<file path="src/rtl/uart_frame_tx.sv">
// uart_frame_tx: multi-byte UART transmitter, byte 0 first; define UART_TX_PARITY_EN to add a parity bit per byte
module uart_frame_tx #(
    parameter int CLOCK_FREQ = 100_000_000,
    parameter int BAUD_RATE  = 9600,
    parameter int NUM_BYTES  = 50,
    parameter int STOP_BITS  = 1,
    parameter int PARITY_ODD = 0
) (
    input  logic                   clk,
    input  logic                   rst,
    input  logic [8*NUM_BYTES-1:0] data_in,
    input  logic                   send,
    output logic                   tx,
    output logic                   busy,
    output logic                   done
);
    localparam int DIVISOR = CLOCK_FREQ / BAUD_RATE;
    localparam int CW = $clog2(DIVISOR);
    localparam int BW = NUM_BYTES > 1 ? $clog2(NUM_BYTES) : 1;
    localparam logic [CW-1:0] DIV_LAST = CW'(DIVISOR - 1);
    localparam logic [BW-1:0] BYTE_LAST = BW'(NUM_BYTES - 1);
    localparam logic STOP_LAST = (STOP_BITS == 2);
    localparam logic [2:0] IDLE  = 3'd0;
    localparam logic [2:0] START = 3'd1;
    localparam logic [2:0] DATA  = 3'd2;
    localparam logic [2:0] STOP  = 3'd4;
`ifdef UART_TX_PARITY_EN
    localparam logic [2:0] PARITY = 3'd3;
    localparam logic PAR_SENSE = PARITY_ODD[0];
`endif
    logic [2:0]             state;
    logic [CW-1:0]          baud_cnt;
    logic [2:0]             bit_cnt;
    logic                   stop_cnt;
    logic [BW-1:0]          byte_idx;
    logic [8*NUM_BYTES-1:0] shreg;
    logic [7:0]             cur_byte;
    logic                   tick;
    // the byte on the wire always sits in the low 8 bits; bits are picked by index rather than shifted
    assign cur_byte = shreg[7:0];
    assign tick = (baud_cnt == DIV_LAST);
`ifdef UART_TX_PARITY_EN
    logic parity;
    assign parity = ^cur_byte ^ PAR_SENSE;
`endif
    // frame sequencer: line changes only when the baud counter wraps, so every bit lasts DIVISOR cycles
    always_ff @(posedge clk or posedge rst) begin
        if (rst) begin
            state    <= IDLE;
            baud_cnt <= '0;
            bit_cnt  <= '0;
            stop_cnt <= 1'b0;
            byte_idx <= '0;
            shreg    <= '0;
            tx       <= 1'b1;
            busy     <= 1'b0;
            done     <= 1'b0;
        end else begin
            done <= 1'b0;
            if (state == IDLE) begin
                baud_cnt <= '0;
                if (send) begin
                    shreg    <= data_in;
                    byte_idx <= '0;
                    bit_cnt  <= '0;
                    stop_cnt <= 1'b0;
                    busy     <= 1'b1;
                    tx       <= 1'b0;
                    state    <= START;
                end
            end else begin
                baud_cnt <= tick ? '0 : baud_cnt + 1'b1;
                if (tick) begin
                    case (state)
                        START: begin
                            state   <= DATA;
                            bit_cnt <= '0;
                            tx      <= cur_byte[0];
                        end
                        DATA: begin
                            if (bit_cnt != 3'd7) begin
                                bit_cnt <= bit_cnt + 3'd1;
                                tx      <= cur_byte[bit_cnt + 3'd1];
                            end else begin
`ifdef UART_TX_PARITY_EN
                                state <= PARITY;
                                tx    <= parity;
`else
                                state    <= STOP;
                                stop_cnt <= 1'b0;
                                tx       <= 1'b1;
`endif
                            end
                        end
`ifdef UART_TX_PARITY_EN
                        PARITY: begin
                            state    <= STOP;
                            stop_cnt <= 1'b0;
                            tx       <= 1'b1;
                        end
`endif
                        STOP: begin
                            if (stop_cnt != STOP_LAST) begin
                                stop_cnt <= 1'b1;
                            end else if (byte_idx < BYTE_LAST) begin
                                shreg    <= shreg >> 8;
                                byte_idx <= byte_idx + 1'b1;
                                state    <= START;
                                tx       <= 1'b0;
                            end else begin
                                state <= IDLE;
                                busy  <= 1'b0;
                                done  <= 1'b1;
                            end
                        end
                        default: begin
                            state <= IDLE;
                            busy  <= 1'b0;
                            tx    <= 1'b1;
                        end
                    endcase
                end
            end
        end
    end
endmodule

</file>
<file path="config.mk">
export PLATFORM = ihp-sg13g2
export DESIGN_NAME = uart_frame_tx
export DESIGN_NICKNAME = d
export VERILOG_FILES = /design/src/rtl/uart_frame_tx.sv
export SDC_FILE = /design/constraint.sdc
export NUM_CORES = 1
export LEC_CHECK = 0
export ABC_AREA = 1
export BUFFER_PORTS_ARGS = -buffer_cell sg13g2_buf_2
export CORE_MARGIN = 35
export CORE_UTILIZATION = 40
export CTS_CLUSTER_SIZE = 6
export DETAILED_ROUTE_END_ITERATION = 10
export GPL_TIMING_DRIVEN = 0
export PLACE_DENSITY = 0.69
export SLEW_MARGIN = 20
export SYNTH_ARGS = -nofsm -noshare
export SYNTH_HDL_FRONTEND = slang
export SYNTH_SLANG_ARGS = --single-unit
</file>
<file path="constraint.sdc">
create_clock -name clk -period 11.2 [get_ports clk]
set_clock_uncertainty 0.05 [all_clocks]
set_input_delay 0.56 -clock clk [delete_from_list [all_inputs] [get_ports clk]]
set_output_delay 0.56 -clock clk [all_outputs]
set_load 0.1 [all_outputs]
</file>
==> flow_summary.toml, run 1 <==
[run_status]
outcome = "complete, but fails checks"
violations = "fanout limit"

[logic_synthesis]
yosysWarningCount = 1
syn-mean-instance-area_um2 = 16.2
netlist_area_um2 = 38400
ys_seq_area_share_pct = 54.7
synth_top_area_share_pct = 54.7
netlist.top_cell.by_area = "dfrbpq_1"
ys_ff_latch = 429
netlist_instances = 2367
yosys-top-cells-area = "dfrbpq_1 55%, o21ai_1 16%, nand2_1 8.1%"
ys.flop_type = "dfrbpq_1"
synth_fp_nets = 2770
synth_cell_types = 22

[route]
wl_metal2_um = 55500
route.metal4.wl_um = 2960
metal3_length_um = 44700
drt_first_iter_violations = 1130
wl_per_cell_um = 33.1
via_count = 19300
firstDrtPassIters = 5
drt.antenna.violating_nets = 0
drc = 0
routed_wl_um = 103000
vias_per_cell = 6.17

[clock_tree]
cts_root_buffer = "buf_16"
cts_made_buffers = 89
clock-sinks = 429
cts_tree = "built"
holdBufCountCts = 0
cts_setup_buffers = 0
clk_path_buf_depth = 3
clkTransAtPathRegs_ns = 0.02
htreeDepth = 4
worstSkewPairLatency_ns = 0.34
cts.repair.resized = 0

[global_route]
use_metal4_pct = 0.180
grt-busiest-layer = "Metal2"
grt_antenna_before_repair = 0
grt.metal3_usage_pct = 14.2
grt_pass1_wl_um = 149000
metal2_usage_pct = 22.5
grt.total_usage_pct = 9.03
grt-ovfl-total = 0
grt_max_degree = 17
grt_pass1_vias = 19600

[final_layout]
antennaDiodeCount = 0
nFillCells = 5354
final_nets = 3516
syn_to_final_growth_pct = 25.8
final_core_util_pct = 51.0
drive_gt1_share_pct = 19.4

[die]
fp.dieW_um = 380
num_rows = 81
num_tap_cells = 0
start_util_pct = 40.5
core_area_um2 = 94800
dieArea_um2 = 144000
io_pins = 406
fp.dieH_um = 380

[setup_path]
crit_arrival_ns = 2.84
slowest_stage = "buf_1"
critPathTopFamily = "buffers and inverters"
critPathLaunchType = "flip-flop"
worstSetupPathType = "flip-flop to flip-flop"
path_buf_inv = 10
cp_max_fo = 8
cp-end-kind = "flip-flop"
worst_path_largest_cell_delay_ns = 0.34
cp.required_ns = 11.34
crit_chain = "buf_2, nor2_1, nand2_1, buf_2, o21ai_1, inv_2, o21ai_1, buf_4, buf_8, buf_1, buf_8, buf_1, buf_8, buf_1, nand2_1, o21ai_1"

[power_and_ir_drop]
p_leak_nw = 3260
p_seq_share_pct = 52.2
clock_power_share_pct = 45.5
powerDensity_nw_per_um2 = 82.2
combPwrFrac_pct = 2.3
vdd_ir_drop_max_uv = 1380
intPower_mw = 3.38
p_switching_mw = 0.585
switching_share_pct = 14.7

[sta]
fin_ws_ns = 8.50
max_slew_margin_pct = 82.8
rsz0062_at_grt = "no"
drv_fanout = 1
tightest_slew_ns = 0.432
max_freq_mhz = 371
setup_viol = 0
period_share_pct = 24.1
whs_ns = 0.232
fin_setup_tns_ns = 0
period_minus_slack_ns = 2.70
slew_violations = 0
hold_violations = 0

[run]
maxCapViolations = 0

[place]
hpwl_um = 84000
place_ws_ns = 8.45
place.gp.congestion = 0.585
io_buffer_count = 405

[hold_path]
hold_path.class = "flip-flop to flip-flop"
==> worst min-delay path, cell delays in order (launching register included) <==
cell and delay [ns]:
dfrbpq_1 0.17, nand2_1 0.04, o21ai_1 0.04
==> path summary, 6_finish.rpt <==
path / slack [ns] / cells after the start / end / startpoint
hold / removal: 0.23 / 2 / shreg[151]$_DFFE_PP0P_ / shreg[151]$_DFFE_PP0P_
setup / recovery: 8.50 / 16 / shreg[214]$_DFFE_PP0P_ / state[1]$_DFFE_PP0P_
min in group asynchronous: 0.70 / 3 / shreg[232]$_DFFE_PP0P_ / rst
setup reg to reg: 8.50 / 16 / shreg[214]$_DFFE_PP0P_ / state[1]$_DFFE_PP0P_
hold reg to reg: 0.23 / 2 / shreg[151]$_DFFE_PP0P_ / shreg[151]$_DFFE_PP0P_
max in group asynchronous: 9.31 / 8 / shreg[147]$_DFFE_PP0P_ / rst
==> Yosys cell counts (all sizes together), types with 2 or more instances <==
| library cell | count |
|---|---|
| o21ai | 669 |
| nand2 | 432 |
| dfrbpq | 429 |
| nand2b | 257 |
| buf | 187 |
| a21oi | 150 |
| nor2b | 147 |
| inv | 38 |
| nor2 | 24 |
| nor3 | 17 |
| nand3 | 10 |
| a22oi | 2 |
| nand3b | 2 |
| nor4 | 2 |
==> sequential cells by signal, indices dropped and copies added, names as in the netlist <==
name      cells
baud_cnt     14
done          1
tx            1
byte_idx      6
state         3
busy          1
shreg       400
bit_cnt       3
==> final cells by class <==
cell class / count / area, um2 / area share (%)
plain buffers: 187 / 2440 / 5.05
clock buffers: 98 / 4420 / 9.15
inverters: 38 / 209 / 0.432
multi-input cells: 1713 / 14800 / 30.6
flip-flops and latches: 429 / 21000 / 43.5
repair buffers: 655 / 5490 / 11.4
==> power by group through the flow <==
stage | clock (mW) | sequential [mW] | combinational [mW]
after global routing | 1.88 | 2.07 | 0.0984
after floorplan | 0 | 2.13 | 0.0263
after CTS | 1.81 | 2.07 | 0.0927
after global placement | 0 | 2.15 | 0.0832
after detailed placement | 0 | 2.09 | 0.0921
final | 1.81 | 2.07 | 0.0923
==> layout by cell type, fill, tap and decap left out, drive strengths merged <==
cell type	synthesis	layout
buf	187	940
o21ai	669	669
nand2	432	432
dfrbpq	429	429
nand2b	257	257
a21oi	150	150
nor2b	147	147
inv	38	38
nor2	24	24
nor3	17	17
nand3	10	10
nand3b	2	2
nor4	2	2
a22oi	2	2
a21o	1	1
==> per-stage QoR <==
step / cell area, um2 / power, mW / instances
3_3_place_gp: 42100 / 2.23 / 2772
2_1_floorplan: 38400 / 2.16 / 2367
5_1_grt: 48400 / 4.05 / 3120
4_1_cts: 48300 / 3.98 / 3115
3_5_place_dp: 43900 / 2.18 / 3017
6_report: 48400 / 3.97 / 3120
==> cells by family (layout without fill, tap and decap cells) <==
logic type | count (synthesis) | count (layout) | share of synthesized area, %
simple gates | 891 | 891 | 19.0
compound gates | 822 | 822 | 19.4
flops | 429 | 429 | 54.7
buf+inv | 225 | 978 | 6.90
==> metal layers <==
layer   vias up  share of wire (%)
Metal5        -                  0
Metal4        0                2.9
Metal3      455                 43
Metal2     9004                 54
Metal1     9791                  -
No activity file was read; power rests on OpenSTA's default activity.
==> run 2, diff against run 1 <==
==> constraint.sdc (replaced) <==
create_clock -name clk -period 2.7 [get_ports clk]
set_clock_uncertainty 0.05 [all_clocks]
set_input_delay 0.135 -clock clk [delete_from_list [all_inputs] [get_ports clk]]
set_output_delay 0.135 -clock clk [all_outputs]
set_load 0.1 [all_outputs]
==> flow_summary.toml, run 2 (same netlist as run 1, synthesis figures left out) <==
[run_status]
outcome = "complete, but fails checks"
violations = "fanout limit"

[hold_path]
hold_path.class = "input pin to flip-flop"
min_from = "data_in[223]"

[sta]
max_freq_mhz = 412
fin_ws_ns = 0.271
drv_fanout = 1
tightest_slew_ns = 0.382
period_share_pct = 90.0
setup_viol = 0
max_slew_margin_pct = 84.8
period_minus_slack_ns = 2.43
fin_setup_tns_ns = 0
slew_violations = 0
hold_violations = 0
rsz0062_at_grt = "no"

[setup_path]
critPathTopFamily = "buffers and inverters"
worstReg2RegStart = "state[0]$_DFFE_PP0P_"
critPathLaunch = "state[0]$_DFFE_PP0P_"
cp_max_fo = 8
crit_arrival_ns = 2.58
cp.required_ns = 2.85
cp-end-kind = "flip-flop"
worstSetupPathType = "flip-flop to flip-flop"
slowest_stage = "buf_1"
path_buf_inv = 11
worst_path_largest_cell_delay_ns = 0.27
critPathLaunchType = "flip-flop"
crit_chain = "buf_1, inv_1, nand2_1, buf_2, nand2_2, o21ai_1, inv_2, o21ai_1, buf_4, buf_8, buf_2, buf_8, buf_1, buf_8, buf_1, o21ai_1"

[route]
via_count = 21800
route.metal4.wl_um = 6660
wl_per_cell_um = 33.4
wl_metal2_um = 62800
dr.max_layer_used = "Metal5"
routed_wl_um = 117000
drc = 0
firstDrtPassIters = 5
drt.antenna.violating_nets = 0
vias_per_cell = 6.23
drt_first_iter_violations = 1395
metal3_length_um = 47300

[die]
num_tap_cells = 0
core_area_um2 = 94800
num_rows = 81
dieArea_um2 = 144000
start_util_pct = 40.5
io_pins = 406
fp.dieH_um = 380
fp.dieW_um = 380

[global_route]
grt_pass1_vias = 22000
grt-ovfl-total = 0
grt_pass1_wl_um = 167000
grt.total_usage_pct = 10.1
grt_antenna_before_repair = 0
grt_max_degree = 17

[place]
hpwl_um = 83500
place.gp.congestion = 0.580
io_buffer_count = 405
place_ws_ns = -0.0270
placed_cells = 3013

[final_layout]
reg_top3 = "shreg x400, baud_cnt x14, byte_idx x6"
final_cell_mix = "669 x o21ai_1, 429 x dfrbpq_1, 428 x nand2_1"
fin_cells = 3498
drive_gt1_share_pct = 17.4
antennaDiodeCount = 0
final_nets = 3894
top_register = "shreg"
multiInputGateArea_um2 = 14800
layout_commonest_cell = "o21ai_1"
largest_reg_flops = 400
syn_to_final_growth_pct = 41.9
nFillCells = 4794
area.sequential_um2 = 21000

[clock_tree]
clock-sinks = 429
clk_path_buf_depth = 3
worstSkewPairLatency_ns = 0.34
htreeDepth = 4
cts_root_buffer = "buf_16"
cts_setup_buffers = 0
clkTransAtPathRegs_ns = 0.02
cts_tree = "built"
cts_made_buffers = 89

[power_and_ir_drop]
power.total_mw = 16.9
vdd_ir_drop_max_uv = 5410
p_leak_nw = 3040
powerDensity_nw_per_um2 = 309

[run]
maxCapViolations = 0
-- run 2: cell types whose count changed in the layout (fill, tap and decap cells not counted), sizes merged --
| cell | before | now |
|---|---|---|
| dlygate4sd3 | 0 | 381 |
| buf | 940 | 937 |
-- run 2: area by class of cell --
class                      instances  area share [%]
sequential                       429            38.5
multi-input combinational       1713            27.1
timing repair buffer            1033            21.4
clock buffer                      98            8.11
buffer                           187            4.48
inverter                          38           0.392
-- run 2: path summary, 6_finish.rpt --
path	to	slack [ns]	cells past startpoint
hold reg to reg	shreg[339]$_DFFE_PP0P_	0.23	2
setup / recovery	shreg[188]$_DFFE_PP0P_	0.27	16
max in group asynchronous	shreg[0]$_DFFE_PP0P_	1.17	8
setup reg to reg	shreg[188]$_DFFE_PP0P_	0.27	16
min in group asynchronous	shreg[227]$_DFFE_PP0P_	0.49	4
hold / removal	shreg[223]$_DFFE_PP0P_	0.04	3
-- run 2: through the flow --
stage          hold WS, ns  utilization (%)  instance area [um2]
2_1_floorplan        0.195                -                38400
3_3_place_gp         0.222             44.4                42100
3_5_place_dp         0.222             46.3                43900
4_1_cts           0.000804             57.4                54400
5_1_grt            0.00572             57.6                54600
6_report            0.0432             57.6                54600
-- run 2: timing repair --
| action | CTS | global route |
|---|---|---|
| hold endpoints to repair | 374 | 7 |
| gates resized for setup | 1 | 1 |
| setup endpoints to repair | 51 | 55 |
| hold buffers | 374 | 7 |
-- run 2: tightest hold or removal path: stages --
cell and delay (ns):
buf_2 0.06, o21ai_1 0.12, o21ai_1 0.06
-- run 2: per-layer routing --
layer / vias to the layer above / global-route usage, %
Metal4: 4 / 0.831
Metal5: - / 0
Metal1: 10500 / -
Metal3: 867 / 14.9
Metal2: 10400 / 25.9
-- run 2: report_power, final --
part	switching [mW]	total, mW	internal (mW)
Sequential	0.00170	8.61	8.60
Clock	2.26	7.50	5.23
Combinational	0.250	0.752	0.502
==> run 3, diff against run 2 <==
==> constraint.sdc (replaced) <==
create_clock -name clk -period 2.3 [get_ports clk]
set_clock_uncertainty 0.05 [all_clocks]
set_input_delay 0.115 -clock clk [delete_from_list [all_inputs] [get_ports clk]]
set_output_delay 0.115 -clock clk [all_outputs]
set_load 0.1 [all_outputs]
==> flow_summary.toml, run 3 (same netlist as run 1, synthesis figures left out) <==
[run_status]
outcome = "complete, but fails checks"
violations = "fanout limit"

[route]
dr.max_layer_used = "Metal4"
route.metal4.wl_um = 7120
drc = 0
via_count = 21900
wl_metal2_um = 62600
drt_first_iter_violations = 1445
firstDrtPassIters = 5
routed_wl_um = 117000
metal3_length_um = 47400
vias_per_cell = 6.23
wl_per_cell_um = 33.4
drt.antenna.violating_nets = 0

[place]
placed_cells = 3013
place_ws_ns = -0.427
io_buffer_count = 405
post_dp_cell_area_um2 = 43900
hpwl_um = 83500
place.gp.congestion = 0.580

[setup_path]
crit_arrival_ns = 2.32
critPathLaunchType = "flip-flop"
critPathLaunch = "state[1]$_DFFE_PP0P_"
cp-end-kind = "flip-flop"
worstSetupPathType = "flip-flop to flip-flop"
cp_max_fo = 8
cp.required_ns = 2.45
worstReg2RegStart = "state[1]$_DFFE_PP0P_"

[global_route]
grt-ovfl-total = 0
grt_max_degree = 17
grt_pass1_wl_um = 168000
grt_pass1_vias = 22000
grt_antenna_before_repair = 0
grt.total_usage_pct = 10.2

[final_layout]
fin_area_um2 = 54800
drive_gt1_share_pct = 17.8
largest_reg_flops = 400
fin_cells = 3509
syn_to_final_growth_pct = 42.5
antennaDiodeCount = 0
layout_commonest_cell = "o21ai_1"
reg_top3 = "shreg x400, baud_cnt x14, byte_idx x6"
top_register = "shreg"
nFillCells = 4788
final_nets = 3905
final_cell_mix = "669 x o21ai_1, 437 x buf_2, 429 x dfrbpq_1"
final_core_util_pct = 57.8

[power_and_ir_drop]
p_seq_share_pct = 51.0
p_leak_nw = 3030
intPower_mw = 16.8
combPwrFrac_pct = 4.5
p_switching_mw = 2.95
powerDensity_nw_per_um2 = 361
clock_power_share_pct = 44.4
vdd_ir_drop_max_uv = 6360
switching_share_pct = 14.9

[sta]
period_share_pct = 94.6
drv_fanout = 1
fin_ws_ns = 0.123
setup_viol = 0
period_minus_slack_ns = 2.18
whs_ns = 0.0560
hold_violations = 0
tightest_slew_ns = 0.370
rsz0062_at_grt = "no"
max_freq_mhz = 459
max_slew_margin_pct = 85.3
slew_violations = 0

[run]
maxCapViolations = 0

[clock_tree]
cts_made_buffers = 89
worstSkewPairLatency_ns = 0.33
clk_path_buf_depth = 3
cts_root_buffer = "buf_16"
htreeDepth = 4
clkTransAtPathRegs_ns = 0.02
clock-sinks = 429
cts_tree = "built"

[die]
core_area_um2 = 94800
start_util_pct = 40.5
num_tap_cells = 0
fp.dieW_um = 380
io_pins = 406
num_rows = 81
fp.dieH_um = 380
dieArea_um2 = 144000

[hold_path]
min_from = "data_in[386]"
hold_path.class = "input pin to flip-flop"
-- run 3: per-layer routing --
layer	track usage [%]	up-vias
Metal1	-	10500
Metal2	26.2	10400
Metal3	14.9	919
Metal4	0.762	0
Metal5	0	-
-- run 3: final cells by class --
cell class	count	area [um2]	share of cell area [%]
clock buffer	98	4420	8.08
timing repair buffer	1044	11900	21.7
inverter	38	214	0.391
sequential	429	21000	38.4
multi-input combinational	1713	14800	27.0
buffer	187	2440	4.46
-- run 3: final timing paths --
check	slack (ns)	cells after the start	endpoint
max	0.12	14	shreg[179]$_DFFE_PP0P_
min	0.06	3	shreg[386]$_DFFE_PP0P_
max reg2reg	0.12	14	shreg[179]$_DFFE_PP0P_
min reg2reg	0.23	1	baud_cnt[0]$_DFF_PP0_
max in group asynchronous	0.80	8	shreg[0]$_DFFE_PP0P_
min in group asynchronous	0.47	4	shreg[227]$_DFFE_PP0P_
-- run 3: worst max-delay path, cell delays in order, from the launching register on --
cell and delay [ns]:
dfrbpq_1 0.16, buf_2 0.09, nor2_1 0.13, nand2_1 0.07
buf_2 0.13, o21ai_1 0.18, inv_2 0.08, o21ai_1 0.06
buf_4 0.14, buf_4 0.12, buf_1 0.25, buf_4 0.18
buf_1 0.19, nand2_1 0.12, o21ai_1 0.07
-- run 3: metrics by stage --
stage / power (mW) / setup TNS (ns)
global placement: 10.6 / -292.57
floorplan: 10.3 / 0
finish: 19.8 / 0
detailed placement: 10.6 / -42.71
global route: 20.2 / 0
CTS: 19.8 / 0
-- run 3: repair_timing --
| action | 4_1_cts | 5_1_grt |
|---|---|---|
| setup endpoints to repair | 208 | 174 |
| hold buffers | 389 | 1 |
| pin swaps | 0 | 3 |
| endpoints found under the hold margin | 389 | 1 |
| gates resized for setup | 4 | 16 |
| gates cloned | 0 | 0 |
| setup buffers | 0 | 2 |
-- run 3: power by group through the flow --
stage | Sequential (mW) | Clock [mW] | Combinational [mW]
finish | 10.1 | 8.80 | 0.893
global route | 10.1 | 9.12 | 0.935
detailed placement | 10.2 | 0 | 0.446
global placement | 10.2 | 0 | 0.404
CTS | 10.1 | 8.81 | 0.868
floorplan | 10.2 | 0 | 0.127
